`src/rtl/elev_pkg.sv`:
```
// Shared types and helpers for the elevator call panel: floor count, FSM states,
// direction encoding, floor index type and the call-selection function.
package elev_pkg;

   localparam int NFLR = 3;

   typedef enum logic [1:0] {
      IDLE  = 2'd0,
      SERVE = 2'd1,
      GAP   = 2'd2
   } state_t;

   localparam logic DIR_UP = 1'b0;
   localparam logic DIR_DN = 1'b1;

   // Floor index, encoded 1..NFLR.
   typedef logic [1:0] flr_t;

   typedef logic [NFLR:1] floors_t;

   typedef struct packed {
      logic valid;
      flr_t flr;
      logic dir;
   } sel_t;

   function automatic floors_t flr_onehot(input flr_t f);
      floors_t one;
      one = {{(NFLR-1){1'b0}}, 1'b1};
      return one << (f - 2'd1);
   endfunction

   // Priority: call at current floor, nearest ahead in dir, nearest behind (dir flips).
   function automatic sel_t select_target(input floors_t avail, input flr_t cur, input logic dir);
      sel_t sel;
      logic up_ok;
      logic dn_ok;
      flr_t up_f;
      flr_t dn_f;
      up_ok = 1'b0;
      dn_ok = 1'b0;
      up_f  = cur;
      dn_f  = cur;
      for (int i = NFLR; i >= 1; i--) begin
         if ((i > int'(cur)) && avail[i]) begin
            up_ok = 1'b1;
            up_f  = flr_t'(i);
         end
      end
      for (int i = 1; i <= NFLR; i++) begin
         if ((i < int'(cur)) && avail[i]) begin
            dn_ok = 1'b1;
            dn_f  = flr_t'(i);
         end
      end
      sel.valid = |avail;
      sel.flr   = cur;
      sel.dir   = dir;
      if (!sel.valid || avail[cur]) begin
         sel.flr = cur;
      end else if ((dir == DIR_UP) && up_ok) begin
         sel.flr = up_f;
      end else if ((dir == DIR_DN) && dn_ok) begin
         sel.flr = dn_f;
      end else if (dir == DIR_UP) begin
         sel.flr = dn_f;
         sel.dir = DIR_DN;
      end else begin
         sel.flr = up_f;
         sel.dir = DIR_UP;
      end
      return sel;
   endfunction

endpackage

```
`src/rtl/elev_call_panel_if.sv`:
```
// Pin-side bundle of the call panel: buttons and sensor in, controller feedback in,
// controller request/obstruction and lamp outputs out.
interface elev_call_panel_if;
   import elev_pkg::*;

   floors_t Btn;
   logic    Obst_raw;
   logic    FLR1;
   logic    FLR2;
   logic    FLR3;
   logic    Door;
   floors_t Req;
   logic    Blk;
   floors_t Pend;

   modport master (
      input  Btn, Obst_raw, FLR1, FLR2, FLR3, Door,
      output Req, Blk, Pend
   );

   modport slave (
      output Btn, Obst_raw, FLR1, FLR2, FLR3, Door,
      input  Req, Blk, Pend
   );

endinterface

```
`src/rtl/elev_blk_debounce.sv`:
```
// Obstruction conditioner: Blk follows Obst_raw only after DB_CYCLES consecutive
// disagreeing samples (used when ELEV_CALL_BLK_DEBOUNCE_EN is defined).
module elev_blk_debounce #(
   parameter int unsigned DB_CYCLES = 3
) (
   input  logic clk,
   input  logic Reset,
   input  logic obst_raw,
   output logic blk
);

   localparam int CW = (DB_CYCLES > 1) ? $clog2(DB_CYCLES) : 1;

   logic [CW-1:0] cnt_r;
   logic          blk_r;

   // Stability counter and conditioned output register.
   always_ff @(posedge clk) begin
      if (Reset) begin
         cnt_r <= {CW{1'b0}};
         blk_r <= 1'b0;
      end else if (obst_raw != blk_r) begin
         if (cnt_r == CW'(DB_CYCLES - 32'd1)) begin
            blk_r <= obst_raw;
            cnt_r <= {CW{1'b0}};
         end else begin
            cnt_r <= cnt_r + CW'(1);
         end
      end else begin
         cnt_r <= {CW{1'b0}};
      end
   end

   assign blk = blk_r;

endmodule

```
`src/rtl/elev_call_panel.sv`:
```
// Call-panel front end: latches button presses, issues one locked request at a time
// to the controller, and conditions the obstruction sensor (ELEV_CALL_BLK_DEBOUNCE_EN).
module elev_call_panel
   import elev_pkg::*;
#(
   parameter int unsigned GAP_CYCLES = 4,
   parameter int unsigned DB_CYCLES  = 3
) (
   input  logic                clk,
   input  logic                Reset,
   elev_call_panel_if.master   bus
);

   localparam int GW = (GAP_CYCLES > 1) ? $clog2(GAP_CYCLES) : 1;

   floors_t       btn_r;
   floors_t       pend_r;
   floors_t       req_r;
   flr_t          cur_flr_r;
   flr_t          tgt_r;
   logic          dir_r;
   state_t        state_r;
   logic [GW-1:0] gap_r;
   logic          blk_s;

   floors_t       flr_s;
   floors_t       rise_s;
   floors_t       clr_s;
   floors_t       avail_s;
   sel_t          sel_s;

   // Edge detect, service detection and next-target choice.
   always_comb begin
      flr_s   = {bus.FLR3, bus.FLR2, bus.FLR1};
      rise_s  = bus.Btn & ~btn_r;
      clr_s   = flr_s & {NFLR{bus.Door}};
      // A call being served this very edge must not be issued.
      avail_s = pend_r & ~clr_s;
      sel_s   = select_target(avail_s, cur_flr_r, dir_r);
   end

   // Call latching, floor tracking and the request FSM.
   always_ff @(posedge clk) begin
      if (Reset) begin
         btn_r     <= {NFLR{1'b0}};
         pend_r    <= {NFLR{1'b0}};
         req_r     <= {NFLR{1'b0}};
         cur_flr_r <= 2'd1;
         tgt_r     <= 2'd1;
         dir_r     <= DIR_UP;
         state_r   <= IDLE;
         gap_r     <= {GW{1'b0}};
      end else begin
         btn_r  <= bus.Btn;
         pend_r <= (pend_r | rise_s) & ~clr_s;
         case (flr_s)
            3'b001:  cur_flr_r <= 2'd1;
            3'b010:  cur_flr_r <= 2'd2;
            3'b100:  cur_flr_r <= 2'd3;
            default: cur_flr_r <= cur_flr_r;
         endcase
         case (state_r)
            IDLE: begin
               if (sel_s.valid) begin
                  tgt_r   <= sel_s.flr;
                  dir_r   <= sel_s.dir;
                  req_r   <= flr_onehot(sel_s.flr);
                  state_r <= SERVE;
               end else begin
                  req_r   <= {NFLR{1'b0}};
               end
            end
            SERVE: begin
               if (clr_s[tgt_r]) begin
                  req_r   <= {NFLR{1'b0}};
                  gap_r   <= GW'(GAP_CYCLES - 32'd1);
                  state_r <= GAP;
               end else begin
                  req_r   <= req_r;
               end
            end
            GAP: begin
               req_r <= {NFLR{1'b0}};
               if (gap_r == {GW{1'b0}}) begin
                  state_r <= IDLE;
               end else begin
                  gap_r   <= gap_r - GW'(1);
               end
            end
            default: begin
               req_r   <= {NFLR{1'b0}};
               state_r <= IDLE;
            end
         endcase
      end
   end

`ifdef ELEV_CALL_BLK_DEBOUNCE_EN
   elev_blk_debounce #(
      .DB_CYCLES (DB_CYCLES)
   ) u_blk_debounce (
      .clk      (clk),
      .Reset    (Reset),
      .obst_raw (bus.Obst_raw),
      .blk      (blk_s)
   );
`else
   logic        blk_r;
   logic [31:0] unused_db_s;

   assign unused_db_s = DB_CYCLES;

   // Plain one-register retiming of the obstruction sensor.
   always_ff @(posedge clk) begin
      if (Reset) begin
         blk_r <= 1'b0;
      end else begin
         blk_r <= bus.Obst_raw;
      end
   end

   assign blk_s = blk_r;
`endif

   assign bus.Req  = req_r;
   assign bus.Pend = pend_r;
   assign bus.Blk  = blk_s;

endmodule

```
`src/flat_wrapper.sv`:
```
// flat-port wrapper written by rule: the top's interface ports become plain ports
module elev_call_panel_flat import elev_pkg::*;
#(
   parameter int unsigned GAP_CYCLES = 4,
   parameter int unsigned DB_CYCLES  = 3
)
  (clk, Reset, bus_Btn, bus_Obst_raw, bus_FLR1, bus_FLR2, bus_FLR3, bus_Door, bus_Req, bus_Blk, bus_Pend);
  elev_call_panel_if bus_i ();
  input  logic clk;
  input  logic Reset;
  input wire logic [$bits(bus_i.Btn)-1:0] bus_Btn;
  input wire logic [$bits(bus_i.Obst_raw)-1:0] bus_Obst_raw;
  input wire logic [$bits(bus_i.FLR1)-1:0] bus_FLR1;
  input wire logic [$bits(bus_i.FLR2)-1:0] bus_FLR2;
  input wire logic [$bits(bus_i.FLR3)-1:0] bus_FLR3;
  input wire logic [$bits(bus_i.Door)-1:0] bus_Door;
  output wire logic [$bits(bus_i.Req)-1:0] bus_Req;
  output wire logic [$bits(bus_i.Blk)-1:0] bus_Blk;
  output wire logic [$bits(bus_i.Pend)-1:0] bus_Pend;
  assign bus_i.Btn = bus_Btn;
  assign bus_i.Obst_raw = bus_Obst_raw;
  assign bus_i.FLR1 = bus_FLR1;
  assign bus_i.FLR2 = bus_FLR2;
  assign bus_i.FLR3 = bus_FLR3;
  assign bus_i.Door = bus_Door;
  assign bus_Req = bus_i.Req;
  assign bus_Blk = bus_i.Blk;
  assign bus_Pend = bus_i.Pend;
  elev_call_panel #(.GAP_CYCLES(GAP_CYCLES), .DB_CYCLES(DB_CYCLES)) u_core (.clk(clk), .Reset(Reset), .bus(bus_i));
endmodule
```
`config.mk`:
```
export PLATFORM = ihp-sg13g2
export DESIGN_NAME = elev_call_panel_flat
export DESIGN_NICKNAME = d
export VERILOG_FILES = /design/src/rtl/elev_pkg.sv /design/src/rtl/elev_call_panel_if.sv /design/src/rtl/elev_blk_debounce.sv /design/src/rtl/elev_call_panel.sv /design/src/flat_wrapper.sv
export SDC_FILE = /design/constraint.sdc
export NUM_CORES = 1
export LEC_CHECK = 0
export BUFFER_PORTS_ARGS = -buffer_cell sg13g2_buf_1
export CORE_AREA = 25 25 88 91
export DETAILED_ROUTE_END_ITERATION = 10
export DIE_AREA = 0 0 113 116
export GPL_ROUTABILITY_DRIVEN = 1
export GPL_TIMING_DRIVEN = 0
export HOLD_SLACK_MARGIN = 0.15
export PLACE_DENSITY = 0.71
export SKIP_CTS_REPAIR_TIMING = 1
export SLEW_MARGIN = 30
export SYNTH_ARGS = -nofsm -noshare
export SYNTH_HDL_FRONTEND = slang
export SYNTH_SLANG_ARGS = --single-unit
export TNS_END_PERCENT = 1
```
`constraint.sdc`:
```
create_clock -name clk -period 1.19 [get_ports clk]
set_input_delay 0.0595 -clock clk [delete_from_list [all_inputs] [get_ports clk]]
set_output_delay 0.0595 -clock clk [all_outputs]
set_load 0.05 [all_outputs]
```
==> summary.md, run 1 <==
| Metric | Value |
|---|---|
| Status | `complete, no violations` |
| Inserted Diodes | `0` |
| Dpl hpwl | `between 2 and 3 mm` |
| Layout area overhead | `24.8%` |
| Final hold slack | `0.174 ns` |
| Antenna violations before repair | `0` |
| CTS Root Cell | `buf_2` |
| Period utilisation layout | `between 90% and 100%` |
| Synth area leader | `dfrbpq_1` |
| Sink Count | `19` |
| DRT iter0 DRCs | `between 150 and 200` |
| Switching Fraction | `20.4%` |
| CP startpoint | `bus_FLR3` |
| Hold crit path type | `in2reg` |
| Router iterations before antenna repair | `4` |
| Critical path capture point type | `flip-flop` |
| Routed WL | `between 3 and 4 mm` |
| Share of layout cells above drive strength 1 | `4.00%` |
| Rows | `17` |
| H-tree levels | `2` |
| DRT Metal2 WL | `just under 2 mm` |
| Synth Instances | `between 100 and 150` |
| Total power | `1370 uW` |
| Crit path launch type | `primary input` |
| Max Clk Rate | `approximately 870 MHz` |
| Initial core utilization | `a little under half` |
| Final setup viols | `0` |
| Worst reg2reg path depth | `6` |
| # Taps | `0` |
| Worst EP arrival | `1.23 ns` |
| Die span in x | `113 um` |
| Final WS setup | `about 0.042 ns` |
| Commonest cells after routing, fill and taps aside | `buf_1 (20), dfrbpq_1 (19), tiehi (19)` |
| Clock power share | `between 10% and 20%` |
| Nets | `about 190` |
| Clock Tree Buf Depth | `2` |
| Ys Warns | `1` |
| Cell Area, Synth | `0.00189 mm^2` |
| Power per cell area | `between 500 and 600 mW/mm^2` |
| Hold path depth | `4` |
| Pins over their fanout limit | `0` |
| Commonest non-fill, non-tap cell in the layout | `buf_1` |
| Worst skew pair latency | `roughly 0.19 ns` |
| Slew headroom | `approximately 90%` |
| Fin crit period | `1.15 ns` |
| Int Power | `~1100 uW` |
| First-pass GRT wire length | `between 5 and 6 mm` |
| Worst-path fanout max | `8` |
| Total CTS buffers | `5` |
| Slew @ Worst Pin | `between 0.2 and 0.25 ns` |
| Chip Height | `between 100 and 150 um` |
| Drt drc | `0` |
| Max Slew Vio Count | `0` |
| CORE AREA | `roughly 0.0040 mm^2` |
| Critical R2R Launch | `u_core.bus.Pend[2]` |
| Ports | `17` |
| Clock skew | `0.00556 ns` |
| Vias in the first global route | `~900` |
| Pre-CTS setup slack | `between 0.01 and 0.015 ns` |
| Drt via density | `roughly 5.7` |
| Vias | `roughly 1000` |
| Final count of hold timing violations | `0` |
| WS Path Type | `in2reg` |
| Top cells by area, synth | `dfrbpq_1 (49%), a21oi_1 (8.2%), nand2_1 (5.4%)` |
| Fraction of the yosys area taken by sequential cells | `49.2%` |
| Wire length on Metal4 | `260 um` |
| Global route overflow | `0` |
| Syn_area_per_cell | `approximately 15 um^2` |
| # Max-Cap Violations | `0` |
| Routed length on Metal3 | `~1.4 mm` |
| Total global-route track usage | `slightly below 4%` |
| Synth unique cells | `22` |
| I/O Buffers | `15` |
| Clk slew on worst S/H paths | `about 0.060 ns` |
| Synth top area share | `between 40% and 50%` |
| Switching pwr | `approximately 280 uW` |
| DR WL/cell | `approximately 21 um` |
| Static leakage | `between 0.1 and 0.15 uW` |
| CTS tree | `built` |
| Flop pwr share | `68.2%` |
| Total die area | `about 0.013 mm^2` |
| Largest net degree at the start of global routing | `9` |
| Max IR drop VDD | `about 0.0042 V` |
| Synthesized flop and latch total | `19` |
| Routability cong. | `about 0.47` |
| Comb pwr share | `around 16%` |
| Final ANT Viol Nets | `0` |
| HP Start | `bus_FLR1` |
| Required @ worst endpoint | `1.27 ns` |
[critical path, stage by stage]
cell           delay [ns]
dlygate4sd3_1        0.35
buf_1                0.16
inv_1                0.06
a221oi_1             0.14
buf_2                0.14
a21o_1               0.15
nor2_1               0.05
a21o_1               0.12
[flip-flops by register name, summed over array words and instances, names as in the netlist]
signal,cells
u_core.bus.Blk,1
u_core.gap_r,2
u_core.bus.Req,3
u_core.cur_flr_r,2
u_core.state_r,2
u_core.btn_r,3
u_core.bus.Pend,3
u_core.dir_r,1
u_core.tgt_r,2
[final cells by class]
cell class	instances	area, um^2
Sequential cell	19	931
Timing Repair Buffer	28	287
Clock inverter	1	5.44
Inverter	9	49.0
Clock buffer	5	45.4
Tie cell	19	138
Buffer	3	38.1
Multi-Input combinational cell	91	865
Fill cell	221	1650
[routing by layer]
layer	global-route usage, %	part of all wire (%)	vias up
Metal3	5.88	39	45
Metal1	-	-	525
Metal4	0	7.1	2
Metal5	0	0.19	-
Metal2	10.4	54	426
[power groups by stage]
stage	registers (uW)	logic [uW]	clock network (uW)
after CTS	933	192	235
after global placement	946	183	0
after global routing	935	237	269
final	934	213	222
after floorplan	963	121	0
after detailed placement	947	191	0
[final timing paths]
path	end	slack, ns
max	u_core.bus.Req[1]	0.04
min	u_core.cur_flr_r[1]	0.17
max reg2reg	u_core.bus.Req[1]	0.11
min reg2reg	u_core.bus.Req[2]	0.29
[synth_stat cells]
library cell   n
a22oi_1        3
a21o_1         6
o21ai_1        8
nor3_1         3
buf_8          1
tiehi          1
or3_1          1
inv_1          9
nand2_1       14
nand3b_1       1
nor4_1         1
nor2_1         6
and2_1         4
nand3_1        6
nand2b_1       5
a21oi_1       17
buf_1          2
mux2_1         2
dfrbpq_1      19
or2_1          3
a221oi_1       4
nor2b_1        7
[logic make-up (layout without fill, tap and decap cells)]
logic type	count (synthesis)	after routing	share of synthesized area [%]
AND/OR/NAND/NOR	51	51	23.0
AO/OA/AOI/OAI	38	38	20.8
flip-flops	19	19	49.2
buffers and inverters	12	46	4.61
multiplexers	2	2	1.92
other	1	19	0.384
[metrics by stage]
step | cell area, um^2 | cells | setup TNS, ns | utilization [%]
after CTS | 2200 | 165 | -0.0151 | 54.9
after global placement | 2130 | 156 | 0 | 53.1
after global routing | 2360 | 175 | -0.0715 | 58.8
after floorplan | 2020 | 141 | 0 | -
after detailed placement | 2150 | 159 | 0 | 53.7
final | 2360 | 175 | 0 | 58.8
(Power assumes the default switching activity.)
==> run 2: changes to the inputs <==
- CTS_BUF_LIST: default -> sg13g2_buf_4 sg13g2_buf_8
- MAX_ROUTING_LAYER: default -> Metal4
==> run 2 against run 1 <==
Total power increased by 5.6%. Worst hold slack got worse by 0.016 ns. Critical path depth decreased by 2. Largest cell class unchanged. Critical path type is now reg2reg. First-iteration DRC count increased by 11%. Combinational power decreased by 2%. Clock-buffer cell count unchanged. Wire length decreased by 1.6%. Highest routed layer is now Metal4.
==> summary.md, run 2 (synthesis gave the netlist of run 1 again) <==
| Metric | Value |
|---|---|
| Status | `complete, no violations` |
| Drt via density | `5.62 (-1.4%)` |
| Antenna violations before repair | `0 (unchanged)` |
| Dpl hpwl | `2.77 mm (unchanged)` |
| Vias in the first global route | `920 (+0.33%)` |
| Max IR drop VDD | `0.00451 V (+6.8%)` |
| Pins over their fanout limit | `0 (unchanged)` |
| Largest net degree at the start of global routing | `9 (unchanged)` |
| Hold crit path type | `in2reg` |
| Delay of the slowest critical-path stage | `0.23 ns (-0.12 ns)` |
| Worst skew pair latency | `0.19 ns (about the same)` |
| Period utilisation layout | `89.5% (-7.0 points)` |
| Rows | `17 (unchanged)` |
| Router iterations before antenna repair | `4 (unchanged)` |
| Initial core utilization | `47.1% (unchanged)` |
| Routability cong. | `0.581 (+23%)` |
| Crit path launch type | `flip-flop` |
| Worst-path fanout max | `7 (-1)` |
| CORE AREA | `0.00401 mm^2 (unchanged)` |
| Critical Path, Cell by Cell | `or2_1 -> a221oi_1 -> buf_2 -> a21o_1 -> nor2_1 -> a21o_1` |
| Drt drc | `0 (unchanged)` |
| Static leakage | `0.116 uW (+0.67%)` |
| Global route overflow | `0 (unchanged)` |
| Total power | `1440 uW (+5.6%)` |
| Fin crit period | `1.06 ns (-0.0834 ns)` |
| Clk slew on worst S/H paths | `0.04 ns (-0.02 ns)` |
| FF-to-FF setup slack | `0.13 ns (+0.02 ns)` |
| Critical path capture point type | `flip-flop` |
| Total CTS buffers | `5 (unchanged)` |
| Commonest non-fill, non-tap cell in the layout | `buf_1` |
| Routed WL | `3.60 mm (-1.6%)` |
| Crit path max-delay cell type | `dfrbpq_1` |
| Vias | `973 (-2.5%)` |
| Placed cell area | `0.00215 mm^2 (unchanged)` |
| Clock Tree Buf Depth | `2 (unchanged)` |
| Die span in x | `113 um (unchanged)` |
| Most frequent cell on the critical path | `a21o_1` |
| Slew @ Worst Pin | `0.228 ns (-0.00644 ns)` |
| # Max-Cap Violations | `0 (unchanged)` |
| Final ANT Viol Nets | `0 (unchanged)` |
| CTS Root Cell | `buf_4` |
| Worst EP arrival | `1.14 ns (-0.09 ns)` |
| Slew headroom | `90.9% (+0.26 points)` |
| Post-route cell area | `0.00235 mm^2 (-0.23%)` |
| Commonest cells after routing, fill and taps aside | `buf_1 (20), dfrbpq_1 (19), tiehi (19)` |
| First-pass GRT wire length | `5.69 mm (+0.64%)` |
| DRT iter0 DRCs | `174 (+11%)` |
| CTS tree | `built` |
| Final count of hold timing violations | `0 (unchanged)` |
| Non-Filler Instances | `173 (-1.1%)` |
| Max Slew Vio Count | `0 (unchanged)` |
| Unrepaired setup endpoints after global routing | `no` |
| Layout area overhead | `24.5%` |
| Sink Count | `19 (unchanged)` |
| Required @ worst endpoint | `1.27 ns (about the same)` |
| Share of layout cells above drive strength 1 | `4.05% (+0.046 points)` |
| Max Clk Rate | `939 MHz (+7.8%)` |
| Ports | `17 (unchanged)` |
| DR WL/cell | `20.8 um (-0.42%)` |
| Total global-route track usage | `5.49% (+1.5 points)` |
| H-tree levels | `2 (unchanged)` |
| Inserted Diodes | `0 (unchanged)` |
| Final setup viols | `0 (unchanged)` |
| Total die area | `0.0131 mm^2 (unchanged)` |
| Final design utilization | `58.7% (-0.14 points)` |
| Clock skew | `0.00362 ns (-0.00194 ns)` |
| WS Path Type | `reg2reg` |
| Power per cell area | `614 mW/mm^2 (+5.8%)` |
| Nets | `184 (-1.1%)` |
| # Taps | `0 (unchanged)` |
| Post-Place Cells | `159 (unchanged)` |
| I/O Buffers | `15 (unchanged)` |
| Chip Height | `116 um (unchanged)` |
[run 2: cell count changes in the layout (fill, tap and decap cells not counted), sizes merged]
cell | before | now
dlygate4sd3 | 9 | 7
[run 2: worst max-delay path: cells and delay by family (launching register included)]
kind | cells | cell delay [ns]
AOI/OAI and AO/OA | 3 | 0.41
and+or+nand+nor | 2 | 0.18
buffers and inverters | 1 | 0.13
DFF | 1 | 0.23
[run 2: per-stage QoR]
stage	setup WS (ns)	setup TNS, ns	hold WS, ns
final	0.125	0	0.159
after global routing	0.0339	0	0.169
after CTS	-0.00129	-0.00151	0.00923
after detailed placement	0.0119	0	0.208
after global placement	0.0603	0	0.209
after floorplan	0.0524	0	0.115
[run 2: path summary, 6_finish.rpt]
check,startpoint,endpoint,cells after the start
setup / recovery,u_core.bus.Pend[2],u_core.bus.Req[1],6
setup reg to reg,u_core.bus.Pend[2],u_core.bus.Req[1],6
hold / removal,bus_FLR3,u_core.bus.Pend[2],2
hold reg to reg,u_core.bus.Req[2],u_core.bus.Req[2],2
[run 2: final cells by class]
| type | count | area (um^2) |
|---|---|---|
| Buffer | 3 | 38.1 |
| Sequential cell | 19 | 931 |
| Fill cell | 220 | 1660 |
| Clock buffer | 5 | 72.6 |
| Clock inverter | 1 | 5.44 |
| Inverter | 9 | 49.0 |
| Timing Repair Buffer | 26 | 254 |
| Tie cell | 19 | 138 |
| Multi-Input combinational cell | 91 | 865 |
[run 2: where the power goes]
group | internal [uW] | total, uW | switching, uW
clock | 157 | 299 | 142
sequential | 915 | 938 | 22.9
combinational | 88.7 | 209 | 120
total | 1160 | 1440 | 285
[run 2: routing by layer]
metal | vias up | global-route usage [%] | wire length, um
Metal5 | - | - | 0
Metal4 | 0 | 0 | 229
Metal3 | 38 | 5.88 | 1410
Metal2 | 412 | 10.5 | 1960
Metal1 | 523 | - | -
==> run 3: changes to the inputs <==
- CELL_PAD_IN_SITES_DETAIL_PLACEMENT: default -> 1
- CELL_PAD_IN_SITES_GLOBAL_PLACEMENT: default -> 2
- CORE_AREA: 25 25 88 91 -> default
- CORE_MARGIN: default -> 25
- CORE_UTILIZATION: default -> 37
- DIE_AREA: 0 0 113 116 -> default
- GPL_TIMING_DRIVEN: 0 -> default
- PLACE_DENSITY: 0.71 -> default
- PLACE_DENSITY_LB_ADDON: default -> 0.1
==> run 3 against run 2 <==
Combinational power fell by 3%. Total power grew 0.68%. Non-clock buffer count down 1. Die area grew 13%. Wire length is 12% higher. Flip-flop and latch count unchanged. Clock-buffer cell count is the same. Highest routed layer unchanged. Largest power group unchanged. First-iteration DRC count is 49% lower. Via count fell by 1.3%. Critical path depth is the same. Sequential share of layout area grew 0.75 points.
==> summary.md, run 3 (synthesis gave the netlist of run 1 again) <==
| Metric | Value |
|---|---|
| Clock skew | `0.00481 ns (+0.00118 ns)` |
| Drt drc | `0 (unchanged)` |
| Share of layout cells above drive strength 1 | `2.91% (-1.1 points)` |
| Final design utilization | `47.8% (-11 points)` |
| Sink Count | `19 (unchanged)` |
| Worst-path fanout max | `7 (unchanged)` |
| Drt via density | `5.58 (-0.76%)` |
| Static leakage | `0.149 uW (+29%)` |
| I/O Buffers | `16 (+1)` |
| Total die area | `0.0148 mm^2 (+13%)` |
| Router iterations before antenna repair | `4 (unchanged)` |
| Vias in the first global route | `1011 (+9.9%)` |
| Die span in x | `121 um (+7.5%)` |
| Slew @ Worst Pin | `0.238 ns (+0.00996 ns)` |
| Pins over their fanout limit | `0 (unchanged)` |
| Status | `complete, no violations` |
| First-pass GRT wire length | `6.60 mm (+16%)` |
| Hold crit path type | `in2reg` |
| Total global-route track usage | `5.94% (+0.45 points)` |
| CORE AREA | `0.00483 mm^2 (+21%)` |
| H-tree levels | `2 (unchanged)` |
| DRT iter0 DRCs | `88 (-49%)` |
| CTS Root Cell | `buf_4` |
| WS Path Type | `reg2reg` |
| Slew headroom | `90.5% (-0.40 points)` |
| Vias | `960 (-1.3%)` |
| Max IR drop VDD | `0.00554 V (+23%)` |
| Worst skew pair latency | `0.19 ns (about the same)` |
| Global route overflow | `0 (unchanged)` |
| Unrepaired setup endpoints after global routing | `no` |
| Setup TNS Final | `0 ns (unchanged)` |
| Commonest non-fill, non-tap cell in the layout | `buf_1` |
| # Max-Cap Violations | `0 (unchanged)` |
| Inserted Diodes | `0 (unchanged)` |
| Routability cong. | `0.585 (+0.65%)` |
| Antenna violations before repair | `0 (unchanged)` |
| FF-to-FF setup slack | `0.12 ns (about the same)` |
| Rows | `18 (+1)` |
| Dpl hpwl | `3.16 mm (+14%)` |
| Total CTS buffers | `5 (unchanged)` |
| CTS tree | `built` |
| Clock Tree Buf Depth | `2 (unchanged)` |
| Initial core utilization | `39.1% (-8.0 points)` |
| DR WL/cell | `23.5 um (+13%)` |
| Filler cells | `362 (+65%)` |
| Chip Height | `121 um (+4.7%)` |
| Final setup viols | `0 (unchanged)` |
| Layout area overhead | `22.2%` |
| Commonest cells after routing, fill and taps aside | `buf_1 (23), dfrbpq_1 (19), tiehi (19)` |
| Max Slew Vio Count | `0 (unchanged)` |
| # Taps | `0 (unchanged)` |
| Required @ worst endpoint | `1.26 ns (about the same)` |
| Final ANT Viol Nets | `0 (unchanged)` |
| Worst EP arrival | `1.14 ns (about the same)` |
| Final count of hold timing violations | `0 (unchanged)` |
| Period utilisation layout | `90.3% (+0.81 points)` |
| Routed WL | `4.04 mm (+12%)` |
| Fin crit period | `1.07 ns (+0.00965 ns)` |
| Largest net degree at the start of global routing | `9 (unchanged)` |
| Crit path launch type | `flip-flop` |
| Clk slew on worst S/H paths | `0.04 ns (about the same)` |
| Ports | `17 (unchanged)` |
| Nets | `183 (-0.54%)` |
| Critical path capture point type | `flip-flop` |
| Power per cell area | `630 mW/mm^2 (+2.6%)` |
| Max Clk Rate | `931 MHz (-0.90%)` |
run 3: cell types whose count changed in the layout (fill, tap and decap cells not counted):
cell / before / now
dlygate4sd3_1: 7 / 5
buf_2: 1 / 0
buf_8: 1 / 0
buf_1: 20 / 23
run 3: layout make-up:
type	instances	area, um^2	area share (%)
clock buffer	5	72.6	3.14
clock inverter	1	5.44	0.236
inverter	9	49.0	2.12
multi-input combinational	91	865	37.5
sequential	19	931	40.3
tie	19	138	5.97
timing repair buffer	28	249	10.8
run 3: worst max-delay path: stages, from the launching register on:
cell and delay [ns]:
dfrbpq_1 0.23, or2_1 0.12, a221oi_1 0.12, buf_1 0.15, a21oi_1 0.14, a21o_1 0.14, a22oi_1 0.06
run 3: worst paths after layout:
kind	startpoint	cells after the start	end
hold reg to reg	u_core.bus.Req[0]	2	u_core.bus.Req[0]
hold / removal	Reset	3	u_core.cur_flr_r[0]
setup / recovery	u_core.bus.Pend[2]	6	u_core.dir_r
setup reg to reg	u_core.bus.Pend[2]	6	u_core.dir_r
run 3: power by group:
part	switching [uW]	internal, uW	total, uW
Combinational	121	81.4	202
Sequential	26.9	914	941
Clock	154	157	311
Total	302	1150	1450
run 3: routing by layer:
| metal | routed length (um) | track usage [%] | vias up |
|---|---|---|---|
| Metal1 | - | - | 521 |
| Metal2 | 2320 | 11.7 | 425 |
| Metal3 | 1650 | 6.05 | 14 |
| Metal4 | 64 | 0 | 0 |
| Metal5 | 0 | - | - |
run 3: stage by stage:
stage | total power [uW] | instances | cell area (um^2) | hold slack (ns) | worst slack, ns
2_1_floorplan | 1080 | 141 | 2020 | 0.115 | 0.0524
3_3_place_gp | 1140 | 161 | 2150 | 0.211 | 0.170
3_5_place_dp | 1140 | 161 | 2150 | 0.212 | 0.140
4_1_cts | 1460 | 167 | 2230 | 0.00728 | 0.125
5_1_grt | 1530 | 172 | 2310 | 0.205 | 0.00984
6_report | 1450 | 172 | 2310 | 0.182 | 0.115
